==> src/rtl/can_pkg.sv <==
// Shared CAN receive-path constants and the stuffing-mode classification
// used by the bit destuffer.
package can_pkg;

  localparam int unsigned CAN_RUN_LEN      = 5;
  localparam int unsigned CAN_FD_FIXED_LEN = 4;
  localparam int unsigned CAN_STUFF_CNT_W  = 3;
  localparam int unsigned CAN_RUN_W        = 3;

  localparam logic DOMINANT  = 1'b0;
  localparam logic RECESSIVE = 1'b1;

  typedef enum logic [1:0] {
    STUFF_OFF   = 2'd0,
    STUFF_DYN   = 2'd1,
    STUFF_FIXED = 2'd2
  } stuff_mode_e;

  // Fixed stuffing only applies while destuffing is enabled.
  function automatic stuff_mode_e stuff_mode(input logic en, input logic fixed);
    stuff_mode_e m;
    if (!en) begin
      m = STUFF_OFF;
    end else if (fixed) begin
      m = STUFF_FIXED;
    end else begin
      m = STUFF_DYN;
    end
    return m;
  endfunction

endpackage

==> src/rtl/can_bit_destuffer.sv <==
// CAN receive bit destuffer: removes dynamic (run-length) and FD fixed stuff
// bits, flags stuff errors and keeps the modulo dynamic stuff count.
module can_bit_destuffer
  import can_pkg::*;
#(
  parameter int unsigned RUN_LEN   = CAN_RUN_LEN,
  parameter int unsigned FIXED_LEN = CAN_FD_FIXED_LEN,
  parameter int unsigned RUN_W     = CAN_RUN_W,
  parameter int unsigned SCNT_W    = CAN_STUFF_CNT_W
) (
  input  logic              clock,
  input  logic              reset,
  input  logic              sample_point,
  input  logic              rx,
  input  logic              stuff_en,
  input  logic              fixed_mode,
  input  logic              err_clear,
  output logic              bit_valid,
  output logic              bit_out,
  output logic              stuff_bit,
  output logic              stuff_err,
  output logic [SCNT_W-1:0] stuff_count
);

  localparam int unsigned       FIX_W    = $clog2(FIXED_LEN + 1);
  localparam logic [RUN_W-1:0]  RUN_MAX  = RUN_W'(RUN_LEN);
  localparam logic [FIX_W-1:0]  FIX_LOAD = FIX_W'(FIXED_LEN);

  logic [RUN_W-1:0]  run_cnt, run_cnt_n;
  logic [FIX_W-1:0]  fix_cnt, fix_cnt_n;
  logic              last_bit, last_bit_n;
  logic [SCNT_W-1:0] stuff_count_n;
  logic              bit_valid_n, bit_out_n, stuff_bit_n, stuff_err_n;
  logic              data_hit, stuff_hit, err_hit;

  // State and output registers.
  always_ff @(posedge clock or posedge reset) begin
    if (reset) begin
      bit_valid   <= 1'b0;
      bit_out     <= RECESSIVE;
      stuff_bit   <= 1'b0;
      stuff_err   <= 1'b0;
      stuff_count <= '0;
      run_cnt     <= '0;
      last_bit    <= RECESSIVE;
      fix_cnt     <= '0;
    end else begin
      bit_valid   <= bit_valid_n;
      bit_out     <= bit_out_n;
      stuff_bit   <= stuff_bit_n;
      stuff_err   <= stuff_err_n;
      stuff_count <= stuff_count_n;
      run_cnt     <= run_cnt_n;
      last_bit    <= last_bit_n;
      fix_cnt     <= fix_cnt_n;
    end
  end

  // Bit classification and next-state.
  always_comb begin
    run_cnt_n     = run_cnt;
    fix_cnt_n     = fixed_mode ? fix_cnt : '0;
    last_bit_n    = last_bit;
    stuff_count_n = stuff_count;
    bit_out_n     = bit_out;
    data_hit      = 1'b0;
    stuff_hit     = 1'b0;
    err_hit       = 1'b0;

    if (sample_point) begin
      unique case (stuff_mode(stuff_en, fixed_mode))
        STUFF_OFF: begin
          data_hit      = 1'b1;
          run_cnt_n     = '0;
          fix_cnt_n     = '0;
          stuff_count_n = '0;
        end
        STUFF_DYN: begin
          if (run_cnt == RUN_MAX) begin
            if (rx != last_bit) begin
              stuff_hit     = 1'b1;
              stuff_count_n = SCNT_W'(stuff_count + 1'b1);
              last_bit_n    = rx;
              run_cnt_n     = RUN_W'(1);
            end else begin
              err_hit = 1'b1;
            end
          end else begin
            data_hit   = 1'b1;
            run_cnt_n  = (run_cnt != '0 && rx == last_bit) ? RUN_W'(run_cnt + 1'b1)
                                                          : RUN_W'(1);
            last_bit_n = rx;
          end
        end
        STUFF_FIXED: begin
          last_bit_n = rx;
          if (fix_cnt == '0) begin
            stuff_hit = (rx != last_bit);
            err_hit   = (rx == last_bit);
            fix_cnt_n = FIX_LOAD;
          end else begin
            data_hit  = 1'b1;
            fix_cnt_n = FIX_W'(fix_cnt - 1'b1);
          end
        end
        default: ;
      endcase
    end

    // A pending error silences the decoder until it is cleared.
    bit_valid_n = data_hit & ~stuff_err;
    stuff_bit_n = stuff_hit & ~stuff_err;
    if (bit_valid_n) begin
      bit_out_n = rx;
    end
    stuff_err_n = err_hit | (stuff_err & ~err_clear);
  end

endmodule

==> config.mk <==
export PLATFORM = asap7
export DESIGN_NAME = can_bit_destuffer
export DESIGN_NICKNAME = d
export VERILOG_FILES = /design/src/rtl/can_pkg.sv /design/src/rtl/can_bit_destuffer.sv
export SDC_FILE = /design/constraint.sdc
export NUM_CORES = 1
export LEC_CHECK = 0
export ABC_AREA = 1
export BUFFER_PORTS_ARGS = -buffer_cell BUFx4_ASAP7_75t_R
export CORE_MARGIN = 1
export CORE_UTILIZATION = 45
export CORNER = WC
export CTS_CLUSTER_SIZE = 10
export DETAILED_ROUTE_END_ITERATION = 8
export PLACE_DENSITY_LB_ADDON = 0.12
export SLEW_MARGIN = 10
export SYNTH_ARGS = -nofsm -noshare
export SYNTH_HDL_FRONTEND = slang
export SYNTH_SLANG_ARGS = --single-unit
==> constraint.sdc <==
# times in ps, capacitances in fF
create_clock -name clock -period 338 [get_ports clock]
set_input_delay 16.9 -clock clock [delete_from_list [all_inputs] [get_ports clock]]
set_output_delay 16.9 -clock clock [all_outputs]
set_load 1 [all_outputs]
# Word level (Yosys, flattened, before mapping)
# Cells that the tools add are included.
# word_totals
regBits,14
in_bits,7
elab_cells,65
# op_classes
n_addsub,3
n_eq_ne,8
mux,31
bitwise_logic,6
reduce_logical,9
# ops
operator,n
$mux 3,8
$pmux 3 s2,3
$mux 1,13
$add 3x1->3 const B,2
$mux 2,3
$pmux 1 s2,3
$reduce_and 3->1,2
$ne 2x2->1 const B,2
$reduce_and 4->1,1
$reduce_bool 2->1,2
$and 1x1->1,3
$eq 3x3->1 const B,1
$logic_not 3->1,1
$ne 3x3->1 const B,1
$pmux 1 s3,1
$reduce_bool 3->1,1
$sub 3x1->3 const B,1
$eq 2x1->1 const B,1
$eq 2x2->1 const B,1
$logic_not 2->1,1
$not 1->1,2
$eq 1x1->1,1
$logic_and 1x1->1,1
$ne 1x1->1,1
$or 1x1->1,1

# Depth between registers and ports, before layout
# Gate-level depths: netlist of the first run.
# depth
depth_word,7
depth_mapped,7
ltp_nobuf,7

# Worst setup path before layout of the first run
# OpenSTA, ideal clock, no wires.
# synth_path
kind,register to register
startpoint,register run_cnt[0]
endpoint,register run_cnt[0]
arrival_time_ps,303.2
required_time_ps,297.3
slack_ps,-5.8
stages_incl_launch_ff,7
path_buffers,0
path_cell_list,DFFASRHQNx1 NOR2x2 NAND2x2 INVx2 AOI21x1 NAND2x1 OAI21x1
# synth_between
elab_chain_len,5
elab_cells_between_ends,9
# synth_lines
element,line,source
start: declaration,can_bit_destuffer.sv:29,"logic [RUN_W-1:0] run_cnt, run_cnt_n;"
start signal: assignment,can_bit_destuffer.sv:53,run_cnt <= run_cnt_n;
"parallel branches: the longest is 5 deep, another holds $add 3x1->3",-,
# Parallel ways; which one is timed is not known.
# A chain may end at the register's enable or synchronous reset.

# Final worst setup path of the first run
# layout_path
startpoint,register last_bit
endpoint,register stuff_count[1]
# layout_between
elab_chain_len,3
# layout_lines
element,line,source
start: declaration,can_bit_destuffer.sv:31,"logic last_bit, last_bit_n;"
start signal: assignment,can_bit_destuffer.sv:54,last_bit <= last_bit_n;
$ne 1x1->1,can_bit_destuffer.sv:80,if (rx != last_bit) begin
$ne 2x2->1 (no line),-,
$reduce_and 4->1 (no line),-,
end signal: assignment,can_bit_destuffer.sv:52,stuff_count <= stuff_count_n;
end: declaration,can_bit_destuffer.sv:22,output logic [SCNT_W-1:0] stuff_count
# Every way passes these cells.

==> results of run 1 <==
[placed cells by master, fill, tap and decap left out, drive strengths merged]
cell type / netlist / layout
AND2: 5 / 5
AO21: 3 / 3
AO22: 1 / 1
AO32: 2 / 2
AOI21: 4 / 4
AOI211: 2 / 2
BUF: 2 / 27
DFFASRHQN: 14 / 14
INV: 21 / 21
NAND2: 15 / 15
NAND3: 2 / 2
NOR2: 15 / 15
OAI21: 12 / 12
OR3: 2 / 2
TIEHI: 1 / 14
XNOR2: 2 / 2
XOR2: 4 / 4
[final cells by class]
type	instances	area share, %
inverters	21	5.476
flip-flops and latches	14	28.89
well taps	40	6.349
tie cells	14	3.333
repair buffers	23	11.19
multi-input cells	69	42.62
clock buffers	4	2.143
[state kept, by name, indices dropped and copies added (netlist names)]
signal       cells
stuff_count      3
bit_out          1
stuff_err        1
fix_cnt          3
stuff_bit        1
run_cnt          3
bit_valid        1
last_bit         1
[cell families (layout without fill, tap and decap cells)]
logic type / after synthesis / after routing / share of synthesized area [%]
simple gates: 39 / 39 / 28.08
compound gates: 24 / 24 / 19.84
buf+inv: 23 / 48 / 8.037
flops: 14 / 14 / 37.03
xor+xnor: 6 / 6 / 6.714
other cells: 1 / 14 / 0.3052
[stage by stage]
step	setup WS [ps]	cell area [um^2]	util (%)
after global placement	17.02	17.69	58.32
final	10.73	18.37	60.58
after global routing	2.020	18.37	60.58
after floorplan	-1.139	14.90	-
after CTS	8.378	18.37	60.58
after detailed placement	15.06	17.69	58.32
[how the worst min path moves through the flow]
stage	start	endpoint	slack (ps)	cells after the start
finish	reset	stuff_count[0]	-2	2
global route	reset	stuff_count[2]	0.6	2
CTS	reset	stuff_count[0]	0.1	2
detailed placement	err_clear	stuff_err	42	2
global placement	err_clear	stuff_err	41	2
floorplan	err_clear	stuff_err	9	1
[critical path, delay by kind of cell (launching register included)]
kind	cells	cell delay [ps]
AOI/OAI and AO/OA	2	38
xor gates and xnor gates	1	75
DFF	1	111
and+or+nand+nor	2	71
[where the power goes]
group	total [W]	internal (W)	switching (W)	leakage, nW
clock	0.0000279	0.0000149	0.0000130	6.13
sequential	0.0000322	0.0000294	0.00000272	28.5
combinational	0.0000312	0.0000143	0.0000168	153
[routing by layer]
layer  GRT usage [%]  wire [um]  vias up  share of wire, %
M1                 -          -      393                 -
M2             10.79         87      517                39
M3             10.52        112       37                51
M4             2.049         15       10               6.8
M5             1.948          6        0               2.7
M6                 0          0        0                 0
M7                 0          0        -                 0
[what timing repair did]
item	CTS	global route
hold buffers	4	0
setup endpoints to repair	0	1
hold endpoints to repair	2	0
==> results.ini, run 1 <==
[sta]
timing.slew.headroom_pct = 46.69
worstMarginPinSlew_ps = 170.6
hold_ws_ps = -2.377
slew_viol_final = 0
tns_ps = 0
grt_setup_unrepaired = no
hold_viol = 9
fin_skew_ps = 5.638
fin_crit_ps = 327.3
finalSetupViolCount = 0
max_freq_mhz = 3056
fin_crit_sh_pct = 96.83

[clock_network]
clock_path_buffers = 2
post_cts_resized = 0
cts_tree = built
clk_latency_ps = 64
postCtsSetupBuffers = 0
cts_root_buf = BUFx2
cts.sinks = 14
cts.clk_slew.worst_paths_ps = 43
htree_levels = 1
cts_made_buffers = 3

[setup_path]
critPathArrivalTime_ps = 361
crit_path_max_incr_delay_ps = 111
rrSetupSlack_ps = 11
crit_top_cell = OAI21x1
path_class = flop to flop
crit_chain = XOR2x2 -> NAND2x2 -> NAND2x1 -> OAI21x1 -> OAI21x1
critPathLaunchType = flop
crit_path_top_delay_cell = DFFASRHQNx1
reg2reg_to = stuff_count[1]
critPathMaxFanout = 5
crit_path_end = stuff_count[1]
rr_startpoint = last_bit
required_ps = 371
r2r_cells = 5
crit_path_start = last_bit
end_kind = flop

[run_status]
violations = negative hold slack
outcome = finished with violations

[layout]
nFillCells = 169
antenna_cells = 0
layout-drive-gt1-share_pct = 34.48
syn2layout_area_growth_pct = 28.18
nNetsFinal = 153
stdcell_count = 185
multi_input_comb_area_um2 = 7.829
regArea_um2 = 5.307

[detailed_routing]
firstDrtPassIters = 2
drt_iter0_drc = 7
wl_um = 221
ant_nets = 0
wl_per_cell_um = 1.195
num_vias = 957
route.detailed.drc = 0
via_per_inst = 5.173

[floorplan]
die_w_um = 7.643
core_area_um2 = 30.33
dieArea_um2 = 58.42
pin_count = 14
rows = 20
die_h_um = 7.643
start_util_pct = 47.26

[synthesis]
synth_cell_types = 21
synth-seq-cells = 14
synth_cells = 107
synth-main-ff-cell = DFFASRHQNx1
synth_most_common_cell = INVx1
synth_top_area_cell = DFFASRHQNx1
syn_avg_cell_area_um2 = 0.1339
yosysSeqAreaShare_pct = 37.03
synth_area_leaders = DFFASRHQNx1, OAI21x1, NAND2x1
synth_common_cells = INVx1, DFFASRHQNx1, NAND2x1, OAI21x1, NOR2x1
syn-cell-area_um2 = 14.33
yosys_warnings = 1
synth_top_area_share_pct = 37.03
async_flop_share_pct = 100.0

[power_and_ir_drop]
ir_drop_uv = 3105
p_leak_nw = 187.4
power_density_nw_per_um2 = 4969
power.total_w = 0.00009128

[place]
io_buffer_count = 13
placed_cells = 177
hpwl_um = 182.3
gp_congestion = 0.4811

[global_routing]
grt_start_max_net_pins = 13
grt-ovfl-total = 0
grt_pass1_wl_um = 385
track_usage_pct = 5.169
grt_pass1_vias = 918

[min_path]
hp-class = input pin to asynchronous set/reset pin

[flow_run]
cap_violations = 0

Power figures use the tool's default switching activity.
==> inputs of run 2 (changes only) <==
- BUFFER_PORTS_ARGS: -buffer_cell BUFx4_ASAP7_75t_R -> not set
- CTS_CLUSTER_SIZE: 10 -> not set
- DONT_BUFFER_PORTS: not set -> 1
- MAX_ROUTING_LAYER: not set -> M5
==> run 2 against run 1 <==
Compared with the run above:
- the flow now finishes without violations
- flip-flop and latch count unchanged
- sequential power about the same
- critical path type unchanged
- die area unchanged
- via count down 0.84%
- cell count unchanged
- combinational power down 9.0%
==> results.ini, run 2 (synthesis results as in run 1) <==
[clock_network]
postCtsSetupBuffers = 0  ; unchanged
clock_path_buffers = 2  ; unchanged
cts_root_buf = BUFx2
post_cts_resized = 0  ; unchanged
cts_made_buffers = 3  ; unchanged
htree_levels = 1  ; unchanged
cts_tree = built
cts.clk_slew.worst_paths_ps = 42  ; about the same
clk_latency_ps = 64  ; about the same
cts.sinks = 14  ; unchanged

[setup_path]
cp_num_buf_inv = 0  ; unchanged
rr_startpoint = last_bit
critPathLaunchType = flop
cp.depth = 5  ; unchanged
crit_path_end = stuff_count[0]
required_ps = 373  ; +2 ps
reg2reg_to = stuff_count[0]
path_class = flop to flop
end_kind = flop
crit_path_max_incr_delay_ps = 111  ; about the same
crit_path_top_delay_cell = DFFASRHQNx1
critPathMaxFanout = 5  ; unchanged
crit_top_cell = OAI21x1
rrSetupSlack_ps = 12  ; +2 ps
crit_path_start = last_bit
r2r_cells = 5  ; unchanged
path_delay_family = flip-flops
crit_chain = XOR2x2 -> NAND2x2 -> NAND2x1 -> OAI21x1 -> OAI21x1
critPathArrivalTime_ps = 361  ; about the same

[detailed_routing]
wl_um = 244  ; +10%
wl_per_cell_um = 1.319  ; +10%
via_per_inst = 5.130  ; -0.84%
route.m3.wl_um = 116  ; +3.6%
ant_nets = 0  ; unchanged
wl_m4_um = 17  ; +13%
route.detailed.drc = 0  ; unchanged
drt_iter0_drc = 17  ; +10
firstDrtPassIters = 2  ; unchanged
routedLengthm2_um = 103  ; +18%
num_vias = 949  ; -0.84%

[place]
hpwl_um = 182.2  ; about the same
placed_cells = 164  ; -7.3%
gp_congestion = 0.5308  ; +10%
io_buffer_count = 0  ; -13

[min_path]
hp-class = input pin to flop

[sta]
timing.slew.headroom_pct = 70.54  ; +24 points
hold_viol = 0  ; -9
max_freq_mhz = 3071  ; +0.51%
finalSetupViolCount = 0  ; unchanged
fin_crit_ps = 325.6  ; -1.669 ps
slew_viol_final = 0  ; unchanged
fin_skew_ps = 4.542  ; -1.097 ps
fin_crit_sh_pct = 96.33  ; -0.49 points
worstMarginPinSlew_ps = 94.26  ; -76.33 ps
grt_setup_unrepaired = no

[layout]
reg_top3 = fix_cnt: 3 flops, run_cnt: 3 flops, stuff_count: 3 flops
final_cell_mix = BUFx2, INVx1, DFFASRHQNx1, TIEHIx1
nFillCells = 173  ; +2.4%
final_common_cell = BUFx2
layout-drive-gt1-share_pct = 34.48  ; unchanged
syn2layout_area_growth_pct = 25.54
antenna_cells = 0  ; unchanged
nNetsFinal = 153  ; unchanged
utilization_pct = 59.33  ; -1.2 points
stdcell_count = 185  ; unchanged

[global_routing]
track_usage_pct = 7.257  ; +2.1 points
grt_start_max_net_pins = 9  ; -4
grt-ovfl-total = 0  ; unchanged
grt_pass1_wl_um = 403  ; +4.7%
grt_pass1_vias = 923  ; +0.54%

[floorplan]
core_area_um2 = 30.33  ; unchanged
start_util_pct = 47.26  ; unchanged
dieArea_um2 = 58.42  ; unchanged
pin_count = 14  ; unchanged
die_h_um = 7.643  ; unchanged
rows = 20  ; unchanged
die_w_um = 7.643  ; unchanged

[power_and_ir_drop]
p_leak_nw = 169.3  ; -9.7%
power_density_nw_per_um2 = 4924  ; -0.91%
ir_drop_uv = 3188  ; +2.7%

[flow_run]
cap_violations = 0  ; unchanged

[run_status]
outcome = complete, no violations

-- run 2: changes by cell type in the layout (fill, tap and decap cells not counted) --
| cell | delta |
|---|---|
| BUFx2 | +13 |
| BUFx4 | -13 |
-- run 2: layer usage --
layer  share of wire (%)  track usage (%)
M2                    42            12.81
M3                    48            10.30
M4                   7.0            2.191
M5                   2.5            2.165
M6                     0                -
M7                     0                -
-- run 2: how the worst min path moves through the flow --
stage                  from        end  slack (ps)  cells after the start
2_1_floorplan     err_clear  stuff_err           9                      1
3_3_place_gp      err_clear  stuff_err           9                      1
3_5_place_dp      err_clear  stuff_err           9                      1
4_1_cts            stuff_en  stuff_bit         0.2                      3
5_1_grt        sample_point  stuff_err           7                      4
6_report       sample_point  stuff_err           8                      4
-- run 2: where the power goes --
part / internal [W] / switching, W / total, W / leakage (nW)
combinational: 0.0000118 / 0.0000165 / 0.0000284 / 135
sequential: 0.0000294 / 0.00000266 / 0.0000321 / 28.5
clock: 0.0000149 / 0.0000132 / 0.0000281 / 6.13
-- run 2: area by class of cell --
type | instances | area (um^2) | share of cell area, %
Tie cell | 14 | 0.6124 | 3.404
Multi-Input combinational cell | 69 | 7.829 | 43.52
Sequential cell | 14 | 5.307 | 29.50
Tap cell | 40 | 1.166 | 6.483
Clock buffer | 4 | 0.3937 | 2.188
Inverter | 21 | 1.006 | 5.592
Timing Repair Buffer | 23 | 1.677 | 9.319
-- run 2: stage by stage --
| step | worst slack [ps] | cell area, um^2 | setup TNS, ps | hold slack [ps] | total power (W) |
|---|---|---|---|---|---|
| after detailed placement | 14.76 | 16.36 | 0 | 8.995 | 0.00005812 |
| after floorplan | -1.139 | 14.90 | -1.811 | 8.533 | 0.00005540 |
| after global placement | 14.96 | 16.36 | 0 | 9.156 | 0.00005798 |
| after global routing | 0.5360 | 17.99 | 0 | 6.719 | 0.00009240 |
| final | 12.40 | 17.99 | 0 | 7.967 | 0.00008858 |
| after CTS | 9.303 | 17.77 | 0 | 0.2382 | 0.00008865 |
-- run 2: tightest hold or removal path: stages --
cell	delay [ps]
BUFx2	23
BUFx2	35
OAI21x1	15
OAI21x1	11
-- run 2: what timing repair did --
action,CTS,global route
setup endpoints to repair,0,1
hold buffers,14,3
endpoints found under the hold margin,18,2
==> inputs of run 3 (changes only) <==
--- a/config.mk
+++ b/config.mk
@@ -8,4 +8,6 @@
 export ABC_AREA = 1
+export CELL_PAD_IN_SITES_DETAIL_PLACEMENT = 2
+export CELL_PAD_IN_SITES_GLOBAL_PLACEMENT = 2
 export CORE_MARGIN = 1
-export CORE_UTILIZATION = 45
+export CORE_UTILIZATION = 37
 export CORNER = WC
--- a/constraint.sdc
+++ b/constraint.sdc
@@ -4,2 +4,2 @@
 set_output_delay 16.9 -clock clock [all_outputs]
-set_load 1 [all_outputs]
+set_load 10 [all_outputs]
==> run 3 against run 2 <==
Compared with the run above:
- cell count is 6.5% higher
- first-iteration DRC count grew 18%
- highest routed layer unchanged
- total power grew 13%
- critical path type unchanged
==> results.ini, run 3 (synthesis results as in run 1) <==
[clock_network]
cts_made_buffers = 3  ; unchanged
cts.clk_slew.worst_paths_ps = 41  ; about the same
htree_levels = 1  ; unchanged
cts.sinks = 14  ; unchanged
cts_root_buf = BUFx2
cts_tree = built
clock_path_buffers = 2  ; unchanged
clk_latency_ps = 65  ; about the same

[sta]
timing.slew.headroom_pct = 50.51  ; -20 points
slew_viol_final = 0  ; unchanged
grt_setup_unrepaired = no
fin_crit_ps = 320.9  ; -4.710 ps
max_freq_mhz = 3116  ; +1.5%
fin_skew_ps = 5.421  ; +0.8797 ps
hold_ws_ps = 12.68  ; +4.716 ps
worstMarginPinSlew_ps = 158.4  ; +64.11 ps
finalSetupViolCount = 0  ; unchanged
tns_ps = 0  ; unchanged
hold_viol = 0  ; unchanged
fin_crit_sh_pct = 94.94  ; -1.4 points
worst_slack_ps = 17.11  ; +4.710 ps

[layout]
final_cell_mix = BUFx2, INVx1, DFFASRHQNx1, TIEHIx1
layout-drive-gt1-share_pct = 37.91  ; +3.4 points
nNetsFinal = 161  ; +5.2%
antenna_cells = 0  ; unchanged
final_common_cell = BUFx2
reg_top3 = fix_cnt: 3 flops, run_cnt: 3 flops, stuff_count: 3 flops
nFillCells = 257  ; +49%
utilization_pct = 51.16  ; -8.2 points
syn2layout_area_growth_pct = 30.52

[global_routing]
grt-ovfl-total = 0  ; unchanged
grt_start_max_net_pins = 9  ; unchanged
grt_pass1_vias = 1070  ; +16%
use_m3_pct = 14.25  ; +3.9 points
grt-busiest-layer = M3
grt_pass1_wl_um = 504  ; +25%
track_usage_pct = 7.986  ; +0.73 points
grtUsagem2_pct = 11.27  ; -1.5 points
grt_use_m4_pct = 2.150  ; -0.041 points

[min_path]
hp-class = input pin to flop
min_from = sample_point
hold_depth = 4  ; unchanged
holdPathEnd = stuff_err

[setup_path]
rr_startpoint = last_bit
r2r_cells = 5  ; unchanged
crit_top_cell = OAI21x1
critPathLaunchType = flop
end_kind = flop
required_ps = 374  ; about the same
cp_num_buf_inv = 0  ; unchanged
cp.depth = 5  ; unchanged
crit_chain = XOR2x2 -> NAND2x2 -> NAND2x1 -> OAI21x1 -> OAI21x1
critPathArrivalTime_ps = 357  ; -4 ps
rrSetupSlack_ps = 17  ; +5 ps
path_class = flop to flop
path_delay_family = flip-flops
crit_path_max_incr_delay_ps = 112  ; about the same
critPathMaxFanout = 5  ; unchanged
reg2reg_to = stuff_count[1]
crit_path_top_delay_cell = DFFASRHQNx1

[place]
gp_congestion = 0.5493  ; +3.5%
hpwl_um = 217.2  ; +19%
dp_slack_ps = 9.854  ; -4.908 ps
io_buffer_count = 0  ; unchanged

[detailed_routing]
wl_um = 312  ; +28%
via_per_inst = 5.117  ; -0.25%
num_vias = 1008  ; +6.2%
route.detailed.drc = 0  ; unchanged
ant_nets = 0  ; unchanged
drt_iter0_drc = 20  ; +3
firstDrtPassIters = 2  ; unchanged
wl_per_cell_um = 1.584  ; +20%

[floorplan]
dieArea_um2 = 67.62  ; +16%
pin_count = 14  ; unchanged
start_util_pct = 39.19  ; -8.1 points
die_h_um = 8.223  ; +7.6%
rows = 22  ; +10%
die_w_um = 8.223  ; +7.6%
core_area_um2 = 36.57  ; +21%

[power_and_ir_drop]
switching_share_pct = 41.25  ; +4.7 points
p_int_w = 0.00005876  ; +4.8%
switching_power_w = 0.00004139  ; +28%
p_clk_share_pct = 28.1  ; -3.6 points
sequentialPowerShare_pct = 32.1  ; -4.2 points
power.total_w = 0.0001003  ; +13%
power_density_nw_per_um2 = 5364  ; +8.9%
power_frac_comb_pct = 39.9  ; +7.9 points
ir_drop_uv = 1478  ; -54%
p_leak_nw = 181.5  ; +7.2%

[flow_run]
cap_violations = 0  ; unchanged

[run_status]
outcome = complete, no violations

run 3: cell count changes in the layout (fill, tap and decap cells not counted), sizes merged:
cell	change
BUF	+8
run 3: how the worst max path moves through the flow:
stage / start / endpoint / slack, ps
2_1_floorplan: run_cnt[0] / run_cnt[0] / -0.6
3_3_place_gp: last_bit / stuff_count[0] / 13
3_5_place_dp: last_bit / stuff_count[1] / 10
4_1_cts: run_cnt[1] / run_cnt[0] / 7
5_1_grt: run_cnt[2] / run_cnt[1] / 6
6_report: last_bit / stuff_count[1] / 17
run 3: final cells by class:
class | instances | area, um^2 | share of cell area [%]
multi-input cells | 69 | 7.829 | 41.86
flip-flops and latches | 14 | 5.307 | 28.37
repair buffers | 31 | 2.274 | 12.16
well taps | 44 | 1.283 | 6.859
inverters | 21 | 1.006 | 5.378
tie cells | 14 | 0.6124 | 3.274
clock buffers | 4 | 0.3937 | 2.104
run 3: power by group through the flow:
| stage | clock [W] | sequential, W | combinational, W |
|---|---|---|---|
| floorplan | 0 | 0.0000332 | 0.0000294 |
| global placement | 0 | 0.0000330 | 0.0000340 |
| detailed placement | 0 | 0.0000331 | 0.0000345 |
| CTS | 0.0000287 | 0.0000323 | 0.0000374 |
| global route | 0.0000302 | 0.0000324 | 0.0000417 |
| finish | 0.0000282 | 0.0000322 | 0.0000400 |
run 3: repair_timing:
item,in CTS,in global routing
setup buffers,0,6
hold buffers,14,1
endpoints found under the hold margin,22,1
resized for setup,0,0
setup endpoints to repair,0,4
run 3: tightest hold or removal path, cell delays in order:
cell and delay, ps:
BUFx2 24, BUFx2 36, OAI21x1 16, OAI21x1 12
run 3: stage by stage:
step / std cells / area [um^2]
after floorplan: 120 / 14.90
after global placement: 172 / 16.77
after detailed placement: 172 / 16.77
after CTS: 190 / 18.18
after global routing: 197 / 18.71
final: 197 / 18.71
run 3: metal layers:
metal,up-vias,wire (um)
M1,409,-
M2,562,108
M3,26,177
M4,11,16
M5,0,9
M6,0,0
M7,-,0
